## src/rtl/arb_requester_pkg.sv

```systemverilog
// Shared types for the token-arbiter client side: requester FSM states and the
// arbiter selection code used by top-level wiring.
package arb_requester_pkg;

   typedef enum logic [1:0] {
      IDLE    = 2'd0,
      REQUEST = 2'd1,
      XFER    = 2'd2,
      RELEASE = 2'd3
   } requester_state;

   typedef enum logic [1:0] {
      SEL_NONE = 2'd0,
      SEL_A    = 2'd1,
      SEL_B    = 2'd2,
      SEL_C    = 2'd3
   } selection;

   // One-hot {C,B,A} view of a selection, for driving per-requester grant lines.
   function automatic logic [2:0] sel_onehot(input selection s);
      logic [2:0] oh;
      oh = 3'b000;
      case (s)
         SEL_A:   oh = 3'b001;
         SEL_B:   oh = 3'b010;
         SEL_C:   oh = 3'b100;
         default: oh = 3'b000;
      endcase
      return oh;
   endfunction

endpackage

```

## src/rtl/arb_requester_job_fifo.sv

```systemverilog
// Job length FIFO: DEPTH x LEN_W storage, wrap-around pointers, occupancy count,
// flushed by synchronous reset. Head entry is visible combinationally.
module job_fifo
   import arb_requester_pkg::*;
#(
   parameter int DEPTH = 4,
   parameter int LEN_W = 4,
   parameter int CNT_W = $clog2(DEPTH + 1)
) (
   input  logic             clk,
   input  logic             rst,
   input  logic             push,
   input  logic [LEN_W-1:0] wdata,
   input  logic             pop,
   output logic [LEN_W-1:0] head,
   output logic [CNT_W-1:0] count
);

   localparam int PTR_W = $clog2(DEPTH);

   logic [LEN_W-1:0] mem_q [DEPTH];
   logic [PTR_W-1:0] wr_ptr_q, wr_ptr_d;
   logic [PTR_W-1:0] rd_ptr_q, rd_ptr_d;
   logic [CNT_W-1:0] count_q, count_d;
   logic             push_ok, pop_ok;

   assign push_ok = push && (count_q != CNT_W'(DEPTH));
   assign pop_ok  = pop && (count_q != '0);

   always_comb begin
      wr_ptr_d = wr_ptr_q;
      rd_ptr_d = rd_ptr_q;
      count_d  = count_q;
      if (push_ok) wr_ptr_d = wr_ptr_q + PTR_W'(1);
      if (pop_ok)  rd_ptr_d = rd_ptr_q + PTR_W'(1);
      case ({push_ok, pop_ok})
         2'b10:   count_d = count_q + CNT_W'(1);
         2'b01:   count_d = count_q - CNT_W'(1);
         default: count_d = count_q;
      endcase
   end

   always_ff @(posedge clk) begin
      if (rst) begin
         wr_ptr_q <= '0;
         rd_ptr_q <= '0;
         count_q  <= '0;
      end else begin
         wr_ptr_q <= wr_ptr_d;
         rd_ptr_q <= rd_ptr_d;
         count_q  <= count_d;
      end
   end

   // Storage needs no reset: the pointers alone define which entries are live.
   always_ff @(posedge clk) begin
      if (push_ok) mem_q[wr_ptr_q] <= wdata;
   end

   assign head  = mem_q[rd_ptr_q];
   assign count = count_q;

endmodule

```

## src/rtl/arb_requester.sv

```systemverilog
// Arbiter client: queues transfer jobs and runs req/ack per job.
// Optional grant-wait abort when ARB_REQ_TIMEOUT_EN is defined.
module arb_requester
   import arb_requester_pkg::*;
#(
   parameter int DEPTH   = 4,
   parameter int LEN_W   = 4,
   parameter int TIMEOUT = 16
) (
   input  logic                       clk,
   input  logic                       rst,
   input  logic                       job_valid,
   input  logic [LEN_W-1:0]           job_len,
   output logic                       job_ready,
   output logic                       req,
   input  logic                       ack,
   output logic                       done,
   output logic                       busy,
   output logic [$clog2(DEPTH+1)-1:0] count
`ifdef ARB_REQ_TIMEOUT_EN
   ,
   output logic                       timeout
`endif
);

   localparam int CNT_W = $clog2(DEPTH + 1);

   requester_state   state_q;
   logic             req_q, done_q, busy_q;
   logic [LEN_W-1:0] xfer_q;
   logic [LEN_W-1:0] head_len;
   logic [CNT_W-1:0] fifo_count;
   logic             push, pop;

`ifdef ARB_REQ_TIMEOUT_EN
   localparam int WAIT_W = $clog2(TIMEOUT + 1);
   logic [WAIT_W-1:0] wait_q;
   logic              abort_q, timeout_q;
`endif

   assign job_ready = (fifo_count < CNT_W'(DEPTH));
   assign push      = job_valid && job_ready;
`ifdef ARB_REQ_TIMEOUT_EN
   assign pop       = done_q || timeout_q;
`else
   assign pop       = done_q;
`endif

   job_fifo #(
      .DEPTH (DEPTH),
      .LEN_W (LEN_W),
      .CNT_W (CNT_W)
   ) u_fifo (
      .clk   (clk),
      .rst   (rst),
      .push  (push),
      .wdata (job_len),
      .pop   (pop),
      .head  (head_len),
      .count (fifo_count)
   );

   // The completed job stays in the FIFO until the cycle after the done/timeout
   // pulse, so IDLE must not start while that pop is still pending.
   always_ff @(posedge clk) begin
      if (rst) begin
         state_q   <= IDLE;
         req_q     <= 1'b0;
         done_q    <= 1'b0;
         busy_q    <= 1'b0;
         xfer_q    <= '0;
`ifdef ARB_REQ_TIMEOUT_EN
         wait_q    <= '0;
         abort_q   <= 1'b0;
         timeout_q <= 1'b0;
`endif
      end else begin
         done_q    <= 1'b0;
`ifdef ARB_REQ_TIMEOUT_EN
         timeout_q <= 1'b0;
`endif
         case (state_q)
            IDLE: begin
               req_q <= 1'b0;
               if ((fifo_count != '0) && !ack && !pop) begin
                  state_q <= REQUEST;
                  busy_q  <= 1'b1;
`ifdef ARB_REQ_TIMEOUT_EN
                  wait_q  <= '0;
`endif
               end
            end
            REQUEST: begin
               req_q <= 1'b1;
               if (ack) begin
                  state_q <= XFER;
                  xfer_q  <= head_len;
               end
`ifdef ARB_REQ_TIMEOUT_EN
               else if (wait_q == WAIT_W'(TIMEOUT)) begin
                  state_q <= RELEASE;
                  req_q   <= 1'b0;
                  abort_q <= 1'b1;
               end else begin
                  wait_q  <= wait_q + WAIT_W'(1);
               end
`endif
            end
            XFER: begin
               // A dropped ack here is a controller error; the window still runs out.
               if (xfer_q == '0) begin
                  state_q <= RELEASE;
                  req_q   <= 1'b0;
               end else begin
                  req_q   <= 1'b1;
                  xfer_q  <= xfer_q - LEN_W'(1);
               end
            end
            RELEASE: begin
               req_q <= 1'b0;
               if (!ack) begin
                  state_q <= IDLE;
                  busy_q  <= 1'b0;
`ifdef ARB_REQ_TIMEOUT_EN
                  if (abort_q) timeout_q <= 1'b1;
                  else         done_q    <= 1'b1;
                  abort_q <= 1'b0;
`else
                  done_q  <= 1'b1;
`endif
               end
            end
            default: begin
               state_q <= IDLE;
               req_q   <= 1'b0;
               busy_q  <= 1'b0;
            end
         endcase
      end
   end

   assign req   = req_q;
   assign done  = done_q;
   assign busy  = busy_q;
   assign count = fifo_count;
`ifdef ARB_REQ_TIMEOUT_EN
   assign timeout = timeout_q;
`endif

endmodule

```

## config.mk

```make
export PLATFORM = asap7
export DESIGN_NAME = arb_requester
export DESIGN_NICKNAME = d
export VERILOG_FILES = /design/src/rtl/arb_requester_pkg.sv /design/src/rtl/arb_requester_job_fifo.sv /design/src/rtl/arb_requester.sv
export SDC_FILE = /design/constraint.sdc
export NUM_CORES = 1
export LEC_CHECK = 0
export BUFFER_PORTS_ARGS = -buffer_cell BUFx4_ASAP7_75t_R
export CAP_MARGIN = 30
export CORE_MARGIN = 0.75
export CORE_UTILIZATION = 45
export CORNER = TC
export DETAILED_ROUTE_END_ITERATION = 16
export HOLD_SLACK_MARGIN = 5.0
export PLACE_DENSITY = 0.68
export SLEW_MARGIN = 15
export SYNTH_ARGS = -nofsm -noshare
export SYNTH_HDL_FRONTEND = slang
export SYNTH_SLANG_ARGS = --single-unit
export TNS_END_PERCENT = 5
```

## constraint.sdc

```tcl
# times in ps, capacitances in fF
create_clock -name clk -period 260 [get_ports clk]
set_input_delay 65 -clock clk [delete_from_list [all_inputs] [get_ports clk]]
set_output_delay 65 -clock clk [all_outputs]
set_load 0.5 [all_outputs]
```

==> impl_metrics.json, run 1 <==
{
  "finalWeightedCongestion": 0.564,
  "period_share": 0.949,
  "power_frac_comb": 0.255,
  "drive_gt1_frac": 0.372,
  "critical_path_arrival_ps": 182,
  "ys_seq_elements": 34,
  "rsz0062_at_grt": "false",
  "p_switching_uw": 115,
  "cts_setup_buffers": 0,
  "synthFlopType": "DFFHQNx1",
  "hp-class": "in -> reg",
  "p_int_uw": 297,
  "vdd_drop_max_uv": 2590,
  "ctsHoldBuffers": 0,
  "clk_latency_ps": 51,
  "diodes": 0,
  "synthTopCellsByArea": "DFFHQNx1, AO21x1, OA21x2",
  "cts_sinks": 34,
  "ioPinCount": 15,
  "max_cap_violations": 0,
  "crit_required_ps": 195,
  "path_class": "reg -> out",
  "cts_tree": "done",
  "synth_top_area_cell": "DFFHQNx1",
  "setup_tns_ps": 0,
  "finClkSkew_ps": 4.62,
  "pwr-share-seq": 0.562,
  "grt_pass1_vias": 1445,
  "powerDensity_nw_per_um2": 15300,
  "totalWireLength_um": 356,
  "netlist_instances": 178,
  "yosysMostFrequentCell": "DFFHQNx1",
  "tightest_slew_ps": 95.0,
  "max_freq_ghz": 4.05,
  "die_w_um": 8.76,
  "status": "completed",
  "vias": 1516,
  "finalHoldViolCount": 0,
  "layout_min_cycle_time_ps": 247,
  "area_growth_pct": 13.5,
  "end_kind": "output port",
  "setup_viol": 0,
  "grt_start_max_net_pins": 14,
  "synth_warnings": 1,
  "die_area_um2": 76.7,
  "clk_path_buf_depth": 2,
  "leakage_uw": 0.0241,
  "gr-total-overflow": 0,
  "cts_max_level": 2,
  "synth_top_area_frac": 0.418,
  "start_kind": "flop",
  "yosys.cell_types.count": 32,
  "post-route-util": 0.530,
  "drt-initial-drc-count": 25,
  "cts_resized": 0,
  "syn_area_um2": 23.7,
  "portBuffers": 14,
  "rows": 26,
  "cts_inserted_buffers": 5,
  "grt_pass1_wl_um": 617,
  "first_pass_iters": 2,
  "fin_nets": 204,
  "avgRoutedWirePerCell_um": 1.44,
  "final_antenna_net_count": 0,
  "cts_root_buf": "BUFx2",
  "cpPeakStageDelay_ps": 73,
  "vias_per_cell": 6.11,
  "grtUsageTotal": 0.0633,
  "yosysSeqAreaShare": 0.418,
  "crit_chain": "BUFx3 > BUFx4",
  "ys_async_sr_fraction": 0,
  "synth_common_cells": "DFFHQNx1, AO21x1, INVx1, NOR2x1, OA21x2",
  "clk_transition_reported_paths_ps": 29,
  "drv_slew": 0,
  "drc_errors": 0,
  "syn-num-nets": 186,
  "sw_frac_of_total": 0.279,
  "relSlewSlack": 0.703,
  "start_util": 0.467,
  "path_max_fanout": 5,
  "syn_avg_cell_area_um2": 0.133,
  "path_buf_inv": 2,
  "clkPwrFrac": 0.182,
  "dieHeight_um": 8.76,
  "crit_family": "flip-flops",
  "hpwl_um": 270,
  "coreArea_um2": 50.8,
  "crit_slowest_cell": "DFFHQNx1"
}
stage by stage:
stage          power [uW]  hold WS, ps  instances  instance area, um^2  setup slack, ps
2_1_floorplan         329         62.4        178                 23.7             37.5
6_report              412         32.4        248                 26.9             13.4
4_1_cts               413         31.6        248                 26.9             12.8
3_5_place_dp          344         66.1        241                 26.4             24.3
5_1_grt               426         29.5        248                 26.9             6.52
3_3_place_gp          343         65.8        241                 26.4             27.2
placed cells by master (no fill, tap or decap), types with 4 or more instances in the layout:
master,Yosys,final
DFFHQNx1,34,34
AO21x1,19,19
INVx1,18,18
NOR2x1,17,17
OA21x2,15,15
BUFx4,0,14
AND2x2,11,11
NAND2x1,9,9
BUFx2,3,7
AOI21x1,5,5
OR3x1,5,5
AND3x1,5,5
OA211x2,5,5
AND2x4,4,4
AND4x1,4,4
worst paths after layout:
check | cells after the start | from | end | slack, ps
setup / recovery | 2 | u_fifo.count[2] | job_ready | 13
hold / removal | 2 | rst | done | 32
setup reg to reg | 5 | flop | xfer_q[0] | 34
hold reg to reg | 2 | u_fifo.mem_q[3][3] | u_fifo.mem_q[3][3] | 65
cell type report:
cell class | instances | area [um^2]
well taps | 52 | 1.52
flip-flops and latches | 34 | 9.91
repair buffers | 16 | 1.60
clock buffers | 7 | 0.510
inverters | 21 | 1.04
fillers | 277 | 23.9
multi-input cells | 118 | 12.3
registers in the layout, summed over array words and instances (netlist names), named ones only:
register / flops
u_fifo.mem_q: 16
xfer_q: 4
u_fifo.count: 3
state_q: 2
u_fifo.rd_ptr_q: 2
u_fifo.wr_ptr_q: 2
busy: 1
done: 1
req: 1
power groups by stage:
stage / clock network (uW) / registers, uW / logic, uW
detailed placement: 0 / 239 / 105
global route: 81.1 / 234 / 112
finish: 75.2 / 232 / 105
floorplan: 0 / 236 / 92.3
CTS: 75.8 / 232 / 105
global placement: 0 / 239 / 104
worst reg2reg max path: stages, from the launching register on:
cell,delay (ps)
DFFHQNx1,92
INVx3,27
OA211x2,43
AO21x1,22
AND3x1,17
OA21x2,23
kinds of logic (layout without fill, tap and decap cells):
kind of cell | Yosys count | in the layout | synth area share
compound gates | 51 | 51 | 0.221
xor+xnor | 4 | 4 | 0.0271
buf+inv | 26 | 44 | 0.0615
flops | 34 | 34 | 0.418
simple gates | 63 | 63 | 0.272
routing by layer:
| metal | GRT usage | vias up | routed length, um |
|---|---|---|---|
| M1 | - | 628 | - |
| M6 | 0 | 0 | 0 |
| M2 | 0.136 | 803 | 152 |
| M4 | 0.0193 | 20 | 21 |
| M7 | 0 | - | 0 |
| M5 | 0.0338 | 0 | 15 |
| M3 | 0.121 | 65 | 166 |
No activity file was read; power rests on OpenSTA's default activity.
==> run 2: changes to the inputs <==
ABC_AREA = 1   (was default)
CORE_MARGIN = 1.5   (was 0.75)
CTS_CLUSTER_DIAMETER = 20   (was default)
PLACE_DENSITY = 0.67   (was 0.68)
==> impl_metrics.json, run 2 <==
{
  "rsz0062_at_grt": "false",
  "grt_pass1_wl_um": 685,
  "status": "completed",
  "crit_required_ps": 195,
  "grt_start_max_net_pins": 13,
  "start_util": 0.475,
  "grt_pass1_vias": 1580,
  "period_share": 0.935,
  "dieHeight_um": 10.7,
  "yosysSeqAreaShare": 0.376,
  "grtUsageTotal": 0.0464,
  "cts_setup_buffers": 0,
  "netlist_instances": 214,
  "largest_reg_flops": 16,
  "vias": 1671,
  "path_class": "reg -> out",
  "drv_slew": 0,
  "clk_path_buf_depth": 2,
  "gr-total-overflow": 0,
  "path_max_fanout": 3,
  "total_power_uw": 594,
  "die_w_um": 10.7,
  "ys_seq_elements": 34,
  "cpPeakStageDelay_ps": 68,
  "yosys.cell_types.count": 22,
  "nFillCells": 325,
  "area_growth_pct": 12.9,
  "end_kind": "output port",
  "powerDensity_nw_per_um2": 19900,
  "vdd_drop_max_uv": 3840,
  "avgRoutedWirePerCell_um": 1.35,
  "setup_tns_ps": 0,
  "setup_viol": 0,
  "cts_inserted_buffers": 5,
  "max_cap_violations": 0,
  "syn-num-nets": 222,
  "leakage_uw": 0.0244,
  "syn_avg_cell_area_um2": 0.123,
  "totalWireLength_um": 387,
  "clk_transition_reported_paths_ps": 36,
  "drt-initial-drc-count": 11,
  "synthTopCellsByArea": "DFFHQNx1, NAND2x1, AOI21x1",
  "max_freq_ghz": 4.11,
  "final_antenna_net_count": 0,
  "layout_commonest_cell": "DFFHQNx1",
  "crit_slowest_cell": "DFFHQNx1",
  "hpwl_um": 310,
  "rows": 27,
  "ys_async_sr_fraction": 0,
  "critical_path_arrival_ps": 178,
  "synth_warnings": 1,
  "vias_per_cell": 5.82,
  "synth_top_area_frac": 0.376,
  "cts_resized": 0,
  "cts_tree": "done",
  "portBuffers": 14,
  "cts_max_level": 2,
  "clk_latency_ps": 53,
  "hp-class": "in -> reg",
  "crit_chain": "INVx1 > BUFx4",
  "cts_root_buf": "BUFx2",
  "first_pass_iters": 2,
  "finClkSkew_ps": 5.06,
  "largest-register": "u_fifo.mem_q",
  "finalWeightedCongestion": 0.527,
  "tightest_slew_ps": 80.1,
  "synth_common_cells": "DFFHQNx1, NAND2x1, INVx1, AOI21x1, OAI21x1",
  "fin_nets": 240,
  "relSlewSlack": 0.750,
  "synthFlopType": "DFFHQNx1",
  "drive_gt1_frac": 0.249,
  "start_kind": "flop",
  "die_area_um2": 113,
  "ioPinCount": 15,
  "coreArea_um2": 55.5,
  "most-common-layout-cells": "DFFHQNx1, NAND2x1, INVx1",
  "synth_top_area_cell": "DFFHQNx1",
  "ctsHoldBuffers": 0,
  "drc_errors": 0,
  "syn_area_um2": 26.4,
  "diodes": 0,
  "cts_sinks": 34,
  "yosysMostFrequentCell": "DFFHQNx1",
  "finalHoldViolCount": 0,
  "layout_min_cycle_time_ps": 243
}
-- run 2: cell count changes in the layout (fill, tap and decap cells not counted), moves of 5 or more --
| cell | previous run | this run |
|---|---|---|
| OAI21x1 | 2 | 20 |
| AOI21x1 | 5 | 20 |
| AND2x2 | 11 | 4 |
| OA211x2 | 5 | 0 |
| NAND2x1 | 9 | 33 |
| INVx1 | 18 | 28 |
| AO21x1 | 19 | 7 |
-- run 2: final timing paths --
| kind | to | slack [ps] | cells past startpoint | start |
|---|---|---|---|---|
| min | state_q[0] | 26 | 2 | rst |
| max | count[0] | 17 | 2 | u_fifo.count[0] |
| min reg2reg | busy | 51 | 1 | busy |
| max reg2reg | xfer_q[0] | 29 | 6 | state_q[1] |
-- run 2: area by class of cell --
class                      count  area (um^2)  area share
timing repair buffer          20         1.95      0.0656
clock buffer                   5        0.365      0.0122
clock inverter                 3        0.248     0.00833
tap                           54         1.57      0.0529
multi-input combinational    139         14.2       0.476
inverter                      32         1.53      0.0514
sequential                    34         9.91       0.333
-- run 2: kinds of logic after synthesis --
kind of cell / Yosys count / share of synthesized area
AO/OA/AOI/OAI: 66 / 0.278
XOR/XNOR: 1 / 0.00608
buffers and inverters: 41 / 0.0857
flip-flops: 34 / 0.376
AND/OR/NAND/NOR: 72 / 0.254
-- run 2: critical path: cells and delay by family (launching register included) --
family	cells	cell delay (ps)
buf+inv	2	58
flops	1	68
-- run 2: per-stage QoR --
step / utilization / hold slack [ps] / cells / instance area [um^2] / setup WS, ps
2_1_floorplan: - / 51.4 / 214 / 26.4 / 32.3
3_3_place_gp: 0.525 / 52.8 / 279 / 29.2 / 26.4
3_5_place_dp: 0.525 / 53.1 / 279 / 29.2 / 25.6
4_1_cts: 0.536 / 25.7 / 287 / 29.8 / 15.3
5_1_grt: 0.536 / 23.3 / 287 / 29.8 / 6.55
6_report: 0.536 / 26.2 / 287 / 29.8 / 17.0
-- run 2: per-layer routing --
metal / GRT usage / vias to the layer above / share of wire / wire (um)
M7: 0 / - / 0 / 0
M6: 0 / 0 / 0 / 0
M5: 0.0200 / 0 / 0.049 / 19
M4: 0.0190 / 19 / 0.059 / 23
M3: 0.0823 / 49 / 0.44 / 172
M2: 0.106 / 884 / 0.44 / 171
M1: - / 719 / - / -
-- run 2: power by group --
| group | internal, uW | total, uW | switching, uW |
|---|---|---|---|
| sequential | 220 | 255 | 35.4 |
| clock | 25.3 | 83.9 | 58.6 |
| combinational | 109 | 255 | 146 |
| total | 354 | 594 | 240 |
==> run 3: changes to the inputs <==
CORE_ASPECT_RATIO = 0.6   (was default)
==> impl_metrics.json, run 3 (same netlist as run 2, synthesis figures left out) <==
{
  "drv_slew": 0,
  "rows": 21,
  "max_freq_ghz": 4.12,
  "final_antenna_net_count": 0,
  "setup_viol": 0,
  "ioPinCount": 15,
  "drt-initial-drc-count": 13,
  "area_growth_pct": 12.6,
  "clk_path_buf_depth": 2,
  "die_w_um": 12.9,
  "placed_cells": 269,
  "critical_path_arrival_ps": 178,
  "powerDensity_nw_per_um2": 20200,
  "finalHoldViolCount": 0,
  "dieHeight_um": 8.93,
  "vias_per_cell": 6.22,
  "fin_nets": 242,
  "grtUsageTotal": 0.0464,
  "totalWireLength_um": 409,
  "period_share": 0.934,
  "finClkSkew_ps": 4.86,
  "cts_inserted_buffers": 5,
  "leakage_uw": 0.0251,
  "hp-class": "in -> reg",
  "max_cap_violations": 0,
  "diodes": 0,
  "grt_start_max_net_pins": 12,
  "crit_slowest_cell": "DFFHQNx1",
  "cts_setup_buffers": 0,
  "finalWeightedCongestion": 0.510,
  "largest-register": "u_fifo.mem_q",
  "avgRoutedWirePerCell_um": 1.48,
  "path_class": "reg -> out",
  "most-common-layout-cells": "DFFHQNx1, NAND2x1, INVx1",
  "die_area_um2": 115,
  "vdd_drop_max_uv": 8070,
  "grt_pass1_wl_um": 691,
  "cpPeakStageDelay_ps": 63,
  "cts_resized": 0,
  "crit_family": "buffers and inverters",
  "grt_pass1_vias": 1523,
  "tightest_slew_ps": 80.2,
  "clk_transition_reported_paths_ps": 34,
  "drc_errors": 0,
  "ctsHoldBuffers": 0,
  "fin_cells": 277,
  "first_pass_iters": 2,
  "nFillCells": 283,
  "status": "completed",
  "portBuffers": 14,
  "path_buf_inv": 3,
  "relSlewSlack": 0.749,
  "rsz0062_at_grt": "false",
  "cts_max_level": 2,
  "coreArea_um2": 55.7,
  "start_util": 0.473,
  "path_max_fanout": 3,
  "end_kind": "output port",
  "cts_root_buf": "BUFx2",
  "start_kind": "flop",
  "vias": 1723,
  "layout_min_cycle_time_ps": 243,
  "hpwl_um": 337,
  "cts_sinks": 34,
  "gr-total-overflow": 0,
  "setup_tns_ps": 0,
  "clk_latency_ps": 52,
  "crit_chain": "BUFx3 > INVx2 > BUFx4",
  "largest_reg_flops": 16,
  "cts_tree": "done",
  "layout_commonest_cell": "DFFHQNx1",
  "drive_gt1_frac": 0.255,
  "crit_required_ps": 195
}
-- run 3: area by class of cell --
class                           instances  area (um^2)  area share
Inverter                               32         1.53      0.0516
Timing Repair Buffer                   22         2.19      0.0737
Clock inverter                          2        0.146     0.00491
Multi-Input combinational cell        139         14.2       0.478
Tap cell                               42         1.22      0.0413
Sequential cell                        34         9.91       0.334
Clock buffer                            6        0.481      0.0162
-- run 3: stage by stage --
stage	setup WS (ps)	hold WS, ps	util	instance area (um^2)	total power (uW)
6_report	17.1	28.0	0.532	29.7	598
5_1_grt	7.77	26.0	0.532	29.7	622
4_1_cts	13.8	27.9	0.532	29.7	601
3_5_place_dp	16.2	52.9	0.521	29.0	522
3_3_place_gp	17.0	54.1	0.521	29.0	522
2_1_floorplan	32.3	51.4	-	26.4	485
-- run 3: power breakdown --
group | leakage (uW) | internal, uW | total, uW | switching (uW)
combinational | 0.0168 | 111 | 259 | 148
sequential | 0.00764 | 220 | 255 | 34.6
clock | 0.000631 | 29.8 | 84.3 | 54.6
-- run 3: worst reg2reg max path, delay by kind of cell (launching register included) --
| kind | cells | stage delay [ps] |
|---|---|---|
| compound gates | 1 | 16 |
| buf+inv | 1 | 47 |
| flops | 1 | 81 |
| simple gates | 5 | 76 |
-- run 3: layer usage --
metal	part of all wire	vias up	wire, um	GRT usage
M6	0	0	0	0
M2	0.49	906	200	0.124
M4	0.095	13	39	0.0214
M5	0.032	0	13	0.0126
M7	0	-	0	0
M3	0.38	81	155	0.0706
M1	-	723	-	-
-- run 3: worst paths after layout --
check / startpoint / to / slack, ps / depth (start not counted)
max: u_fifo.count[2] / count[2] / 17 / 3
max reg2reg: flop / xfer_q[3] / 29 / 7
min: rst / xfer_q[0] / 28 / 2
min reg2reg: busy / busy / 52 / 1
